[src/rtl/bw_io_hstl_rx_edgelogic.sv]
// bw_io_hstl_rx_edgelogic: HSTL pad receive path with synchronizer, deglitch filter, edge pulses and BSR/scan hooks
module bw_io_hstl_rx_edgelogic #(
   parameter int   SYNC_STAGES = 2,
   parameter int   FILT_CNT_W  = 3,
   parameter int   FILT_THRESH = 4,
   parameter logic IDLE_VAL    = 1'b1
) (
   input  logic clk,
   input  logic rst,
   input  logic pad_data,
   input  logic ie,
   input  logic filt_en,
   input  logic se,
   input  logic si,
   input  logic bsr_mode,
   input  logic bsr_data_to_core,
   input  logic por_l,
   output logic to_core,
   output logic rise_pls,
   output logic fall_pls,
   output logic bsr_capture,
   output logic so,
   output logic por
);
   typedef enum logic {STABLE, QUAL} state_e;
   localparam logic [FILT_CNT_W-1:0] THR_M1 = FILT_CNT_W'(FILT_THRESH - 1);
   logic [SYNC_STAGES-1:0] sync_q, sync_d;
   logic [FILT_CNT_W-1:0]  cnt_q, cnt_d;
   logic                   filt_q, filt_d, prev_q, prev_d, s;
   state_e                 state;
   assign s     = sync_q[SYNC_STAGES-1];
   assign state = (cnt_q == '0) ? STABLE : QUAL;
   always_comb begin
      sync_d = {sync_q[SYNC_STAGES-2:0], se ? si : (ie ? pad_data : IDLE_VAL)};
      prev_d = filt_q;
      filt_d = filt_q;
      cnt_d  = cnt_q;
      if (se)
         filt_d = s;
      else if (!filt_en) begin
         filt_d = s;
         cnt_d  = '0;
      end else if (state == STABLE) begin
         if (s != filt_q) begin
            if (FILT_THRESH == 1) filt_d = s;
            else cnt_d = FILT_CNT_W'(1);
         end
      end else if (s == filt_q)
         cnt_d = '0;
      else if (cnt_q == THR_M1) begin
         filt_d = s;
         cnt_d  = '0;
      end else
         cnt_d = cnt_q + 1'b1;
   end
   always_ff @(posedge clk) begin
      if (rst) begin
         sync_q <= {SYNC_STAGES{IDLE_VAL}};
         filt_q <= IDLE_VAL;
         prev_q <= IDLE_VAL;
         cnt_q  <= '0;
      end else begin
         sync_q <= sync_d;
         filt_q <= filt_d;
         prev_q <= prev_d;
         cnt_q  <= cnt_d;
      end
   end
   assign to_core     = bsr_mode ? bsr_data_to_core : filt_q;
   assign rise_pls    = filt_q & ~prev_q & ~se;
   assign fall_pls    = ~filt_q & prev_q & ~se;
   assign bsr_capture = s;
   assign so          = filt_q;
   assign por         = ~por_l;
endmodule

[config.mk]
export PLATFORM = ihp-sg13g2
export DESIGN_NAME = bw_io_hstl_rx_edgelogic
export DESIGN_NICKNAME = d
export VERILOG_FILES = /design/src/rtl/bw_io_hstl_rx_edgelogic.sv
export SDC_FILE = /design/constraint.sdc
export NUM_CORES = 1
export LEC_CHECK = 0
export BUFFER_PORTS_ARGS = -buffer_cell sg13g2_buf_1
export CORE_AREA = 24 24 87 90
export CTS_BUF_LIST = sg13g2_buf_16
export DETAILED_ROUTE_END_ITERATION = 6
export DIE_AREA = 0 0 111 114
export GPL_TIMING_DRIVEN = 1
export SYNTH_ARGS = -nofsm -noshare
export SYNTH_HDL_FRONTEND = slang
export SYNTH_SLANG_ARGS = --single-unit
[constraint.sdc]
create_clock -name clk -period 0.95 [get_ports clk]
set_input_delay 0.19 -clock clk [delete_from_list [all_inputs] [get_ports clk]]
set_output_delay 0.19 -clock clk [all_outputs]
set_load 0.1 [all_outputs]
==> flow_results.org, run 1 <==
** Yosys
- Averaged over all synthesized cells, the footprint is 17.1 µm².
- Number of warning messages in the yosys log :: 1
- The share of the Yosys chip area taken by registers is 0.515.
- sg13g2_dfrbpq_1 is the most common cell in the netlist.
- Netlist area before placement :: 666 µm²
- Post-synth cell types :: 18
- Cell taking the most area after synthesis :: sg13g2_dfrbpq_1
- By count the netlist is led by sg13g2_dfrbpq_1 (7), sg13g2_inv_1 (5), sg13g2_a21oi_1 (4), sg13g2_nand2_1 (3).
- Synthesis handed over a netlist of 39 instances.
- Yosys attributes the largest share of cell area to sg13g2_dfrbpq_1 (52%), sg13g2_a21oi_1 (5.5%), sg13g2_nand2b_2 (4.4%).
- The share of synthesized area in the top cell type comes to 0.515.
- The most used flip-flop cell after synthesis is sg13g2_dfrbpq_1.
- Total of flip-flops plus latches after synthesis :: 7

** Floorplan
- Starting density of the core :: 0.175
- Core area :: 0.00380 mm²
- For this design the top-level I/O count stands at 16.
- Die W :: 111 µm
- For this floorplan the total number of well-tap instances is 0.
- Height of the chip :: 114 µm
- The die covers 0.0127 mm².
- Standard-cell row count :: 16

** STA
- Setup repair after global routing left no endpoint under its margin.
- Final worst clock skew :: 0.000300 ns
- Worst Tran Pin Value :: 0.138 ns
- Summed over all failing endpoints, the final setup total negative slack is 0 ns.
- Count of pins over their slew limit :: 0
- Final hold vios :: 0
- Worst max-slew margin expressed relative to the limit :: 0.945
- Setup slack on the critical path of the routed design comes to 0.132 ns.
- Setup violations remaining at the end of the flow were counted as 0.
- In the finished design, the share of the clock period the worst path needs comes to 0.861.
- Pins over their fanout limit :: 0
- Static timing analysis puts the maximum clock frequency at 1220 MHz.
- Counting I/O delays and the setup requirement, the final critical path takes 0.818 ns.

** Global routing
- Total global routing track utilization :: 0.0171
- The total overflow left after global routing is 0.
- The via count of the first global-routing pass is 340.
- Entering global routing, the biggest net connects 7 pins.
- The first global-routing pass estimated 2070 µm of wire.
- Antenna violations before repair :: 0

** CTS
- Clock tree from TritonCTS :: done
- Setup fix buffers added after clock tree synthesis :: 0
- Clk Latency, worst-skew pair :: 0.12 ns
- The clock net in this run drives a total of 7 sinks.
- Number of buffers added to fix hold violations after cts :: 0
- Clock-pin slew was measured on the worst setup and hold paths at 0.02 ns.
- The clock passes through at most 2 buffers.
- CTS built an H-tree with a depth of 1.
- Cts bufs inserted :: 3
- Post-CTS repair changed the size of 0 cells.
- Clock tree synthesis selected as its root buffer the cell sg13g2_buf_16.

** Placed design
- Once detailed placement completed, the half-perimeter wirelength came to 1120 µm.
- Worst slack, placed :: 0.137 ns
- Number of input and output port buffers inserted :: 15
- Final weighted congestion in routability-driven placement :: 0.519

** Worst setup path
- Type of the worst setup path :: flop to output pin
- Along the worst path, the maximum fanout reaches 5.
- Critical path capture point type :: output pin
- Category of the worst setup path launch point :: flop
- At the worst endpoint, the arrival time is 0.63 ns.
- At the worst endpoint, the required time is 0.76 ns.

** Cells and area
- Summing all flip-flop and latch instances after layout gives 347 µm².
- For this run, the post-layout net count is 76.
- Antenna cells :: 0
- Synthesis-to-finish area growth :: 58.3%
- Fillers :: 274
- In the final layout, the share of cells above drive strength 1 is 0.308.
- In the final layout, the multi-input gates occupy 296 µm².

** Routing
- Vias post-DR :: 304
- Antenna Nets Post-Route :: 0
- Via/cell ratio :: 4.68
- Routed length per placed instance :: 19.7 µm
- Before antenna repair, the detailed router went through 4 iterations.
- For this run, design rule violations remaining after detail routing come to 0.
- First-iteration detailed-routing DRC count :: 8
- DRT Wirelength :: 1280 µm

** Power and ir drop
- P_leak :: 0.176 µW
- Power per cell area :: 996 mW/mm²
- Worst IR drop on VDD :: 11.8 mV

** Worst hold path
- The worst hold path belongs to the class input port to flop.

** Status
- Status :: completed

** Flow run
- Max-cap violations in this run came to 0.
==> layout by cell type, fill, tap and decap left out, types with 3 or more instances in the layout <==
cell,synthesis,final
sg13g2_inv_1,5,5
sg13g2_nand2_1,3,3
sg13g2_buf_1,0,10
sg13g2_buf_4,0,3
sg13g2_buf_16,0,3
sg13g2_a21oi_1,4,4
sg13g2_dfrbpq_1,7,5
sg13g2_tiehi,1,7
sg13g2_buf_8,0,3
==> logic make-up (layout without fill, tap and decap cells) <==
kind of cell,Yosys count,after routing,share of synthesized area
simple gates,16,16,0.275
compound gates,9,9,0.136
flops,7,7,0.515
buf+inv,5,25,0.0409
other cells,1,7,0.0109
xor+xnor,1,1,0.0218
==> state kept, by name (all words and copies together), names as in the netlist <==
signal  count
cnt_q       3
prev_q      1
so          1
sync_q      2
==> area by class of cell <==
cell class / count / area share
inverter: 5 / 0.0310
multi-input combinational: 26 / 0.281
clock inverter: 1 / 0.00516
clock buffer: 3 / 0.129
tie: 7 / 0.0482
timing repair buffer: 16 / 0.177
sequential: 7 / 0.329
==> worst max-delay path, stage by stage (launching register included) <==
cell and delay (ns):
sg13g2_dfrbpq_2 0.20, sg13g2_inv_4 0.04, sg13g2_o21ai_1 0.12, sg13g2_buf_8 0.14
==> stage by stage <==
step / hold WS, ns / instance area, µm² / util / total power, µW / std cells
3_3_place_gp: 0.289 / 913 / 0.240 / 477 / 61
4_1_cts: 0.252 / 1050 / 0.277 / 1060 / 65
2_1_floorplan: 0.243 / 726 / - / 447 / 45
3_5_place_dp: 0.289 / 913 / 0.240 / 479 / 61
5_1_grt: 0.283 / 1050 / 0.277 / 1080 / 65
6_report: 0.250 / 1050 / 0.277 / 1050 / 65
==> where the power goes <==
group          internal [µW]  switching [µW]  total, µW
Clock                    461             113        574
Sequential               388            2.97        391
Combinational           31.3            53.2       84.4
Total                    881             169       1050
==> metal layers <==
metal | vias to the layer above | wire length, µm | part of all wire | track usage
Metal5 | - | 0 | 0 | 0
Metal3 | 6 | 731 | 0.57 | 0.0352
Metal1 | 180 | - | - | -
Metal2 | 118 | 528 | 0.41 | 0.0324
Metal4 | 0 | 18 | 0.014 | 0
==> worst paths after layout <==
check	startpoint	end	slack (ns)	cells after the start
worst min-delay path	rst	cnt_q[0]$_SDFFE_PP0P_	0.25	2
worst min register to register	cnt_q[2]$_SDFFE_PP0P_	cnt_q[2]$_SDFFE_PP0P_	0.29	1
worst max register to register	cnt_q[0]$_SDFFE_PP0P_	so$_SDFFE_PP1P_	0.26	3
worst max-delay path	so$_SDFFE_PP1P_	to_core	0.13	3
(Power assumes the default switching activity.)
==> run 2, diff against run 1 <==
==> constraint.sdc (replaced) <==
create_clock -name clk -period 0.9 [get_ports clk]
set_input_delay 0.18 -clock clk [delete_from_list [all_inputs] [get_ports clk]]
set_output_delay 0.18 -clock clk [all_outputs]
set_load 0.1 [all_outputs]
==> flow_results.org, run 2 (same netlist as run 1, synthesis figures left out) <==
** Status
- Status :: completed (unchanged)

** STA
- The count of final hold-check violations came to 0 (unchanged).
- Number of setup violations in the final report :: 0 (unchanged)
- The worst clock skew came to 0.000485 ns (was 0.000300 ns).
- Count of pins over their slew limit :: 0 (unchanged)
- For this run, the top clock speed supported by timing is 1230 MHz.
- Pins over their fanout limit :: 0 (unchanged)
- RSZ-0062 raised after global routing :: no (unchanged)
- Portion of the clock cycle consumed by the worst path in the final layout :: 0.902
- The relative slew slack came to 0.947 (was 0.945).
- Minimum clock period :: 0.812 ns
- The worst hold slack came to 0.241 ns (was 0.250 ns).
- The worst-margin pin slew was 0.132 ns (was 0.138 ns).

** Cells and area
- Biggest regs :: cnt_q x3, sync_q x2 (unchanged)
- The number of antenna repair diodes is 0 (unchanged).
- Fraction of layout cells with a size suffix above 1 :: 0.308 (unchanged)
- The utilization after layout came to 0.277 (unchanged).
- The layout net count came to 76 (unchanged).
- The largest register by flop count is cnt_q (unchanged).
- Most common library cell in the layout ignoring fill and taps :: sg13g2_buf_1 (unchanged)
- Highest-count cells in the layout ignoring fill and taps: sg13g2_buf_1 (10), sg13g2_tiehi (7), sg13g2_inv_1 (5), sg13g2_dfrbpq_1 (5), sg13g2_a21oi_1 (4) (unchanged).
- Flip-flop count of the largest register after layout :: 3 (unchanged)
- Synthesis-to-finish area growth :: 58.3% (unchanged)

** Floorplan
- The vertical die dimension was 114 µm (unchanged).
- Well-tap cell count :: 0 (unchanged)
- The die boundary width was 111 µm (unchanged).
- The core area is 0.00380 mm² (unchanged).
- The die footprint came to 0.0127 mm² (unchanged).
- The initial core utilization came to 0.175 (unchanged).
- The number of placement rows came to 16 (unchanged).
- The boundary pin count is 16 (unchanged).

** CTS
- Cts bufs inserted :: 3 (unchanged)
- Clock tree from TritonCTS :: done (unchanged)
- Setup fix buffers added after clock tree synthesis :: 0 (unchanged)
- CTS Root Cell :: sg13g2_buf_16 (unchanged)
- The sink count of the clock tree is 7 (unchanged).
- Count of cells resized by post-cts repair :: 0 (unchanged)
- The post-cts hold buffer count is 0 (unchanged).
- Reg clk slew, reported paths :: 0.02 ns (about the same)
- The number of levels in the clock H-tree was 1 (unchanged).
- The maximum count of clock buffers along a single path was 2 (unchanged).
- Clk Latency, worst-skew pair :: 0.12 ns (about the same)

** Global routing
- The global-route wire length before repair came to 2100 µm (was 2070 µm).
- Antenna violations before repair :: 0 (unchanged)
- Grt ovf :: 0 (unchanged)
- The largest net degree at the start of global routing came to 7 (unchanged).
- Total global routing track utilization :: 0.0181 (was 0.0171)
- Vias in the first global route :: 312 (was 340)

** Worst setup path
- Type of the worst setup path :: flop to output pin (unchanged)
- Cell-by-cell trace of the critical path: inv_4 > o21ai_1 > buf_8 (unchanged).
- CP required :: 0.72 ns (was 0.76 ns)
- Critical Path Max Stage Delay :: 0.20 ns (about the same)
- The worst-path cell with the longest stage delay is sg13g2_dfrbpq_2 (unchanged).
- Critical path arrival :: 0.63 ns (about the same)
- The critical path startpoint category is a flop (unchanged).
- Critical path capture point type :: output pin (unchanged)
- The maximum fanout encountered on the critical timing path is 5 (unchanged).

** Routing
- The number of remaining DRC errors was 0 (unchanged).
- The number of detailed-route iterations in the first pass was 4 (unchanged).
- The remaining number of nets flagged by the antenna check after routing is 0 (unchanged).
- First-iteration detailed-routing DRC count :: 17 (was 8)
- The routed wire length per instance was 21.5 µm (was 19.7 µm).
- The vias per cell came to 4.98 (was 4.68).
- The via count came to 324 (was 304).
- The total routed wirelength came to 1400 µm (was 1280 µm).

** Placed design
- Sum of net half-perimeters after detailed placement :: 1230 µm (was 1120 µm)
- Number of input and output port buffers inserted :: 15 (unchanged)
- The last weighted congestion value of the routability-driven placer was 0.503 (was 0.519).

** Power and ir drop
- P_leak :: 0.176 µW (unchanged)
- The power density over cell area was 1050 mW/mm² (was 996 mW/mm²).
- The worst supply voltage drop on vdd was 13.1 mV (was 11.8 mV).

** Worst hold path
- Worst hold-check path type :: input port to flop (unchanged)

** Flow run
- Number of max-capacitance violations reported :: 0 (unchanged)
-- run 2: layout make-up --
type                    count  area, µm²
clock buffers               3        136
clock inverters             1       5.44
fillers                   276       2750
inverters                   5       32.7
multi-input cells          26        296
flip-flops and latches      7        347
tie cells                   7       50.8
repair buffers             16        187
-- run 2: metrics by stage --
step                instance area, µm²  TNS [ns]  std cells  total power (µW)  worst slack, ns
finish                            1050         0         65              1110           0.0880
global route                      1050         0         65              1140           0.0249
CTS                               1050         0         65              1120           0.0672
detailed placement                 913         0         61               506            0.112
global placement                   913         0         61               505            0.129
floorplan                          726    -0.660         45               472           -0.433
-- run 2: critical path, delay by kind of cell (launching register included) --
kind,cells,cell delay (ns)
buffers and inverters,2,0.18
flip-flops,1,0.20
AO/OA/AOI/OAI,1,0.12
-- run 2: where the power goes --
part           switching, µW  internal [µW]
logic                   56.6           33.0
registers               3.26            410
clock network            117            487
total                    176            930
-- run 2: path summary, 6_finish.rpt --
path | from | endpoint | slack (ns) | depth (start not counted)
max | so$_SDFFE_PP1P_ | to_core | 0.09 | 3
min | rst | cnt_q[0]$_SDFFE_PP0P_ | 0.24 | 2
max reg2reg | cnt_q[0]$_SDFFE_PP0P_ | so$_SDFFE_PP1P_ | 0.19 | 3
min reg2reg | cnt_q[2]$_SDFFE_PP0P_ | cnt_q[2]$_SDFFE_PP0P_ | 0.29 | 1
-- run 2: routing by layer --
layer	up-vias	GRT usage	routed length, µm
Metal1	181	-	-
Metal2	135	0.0401	624
Metal3	8	0.0330	759
Metal4	0	0	14
Metal5	-	0	0
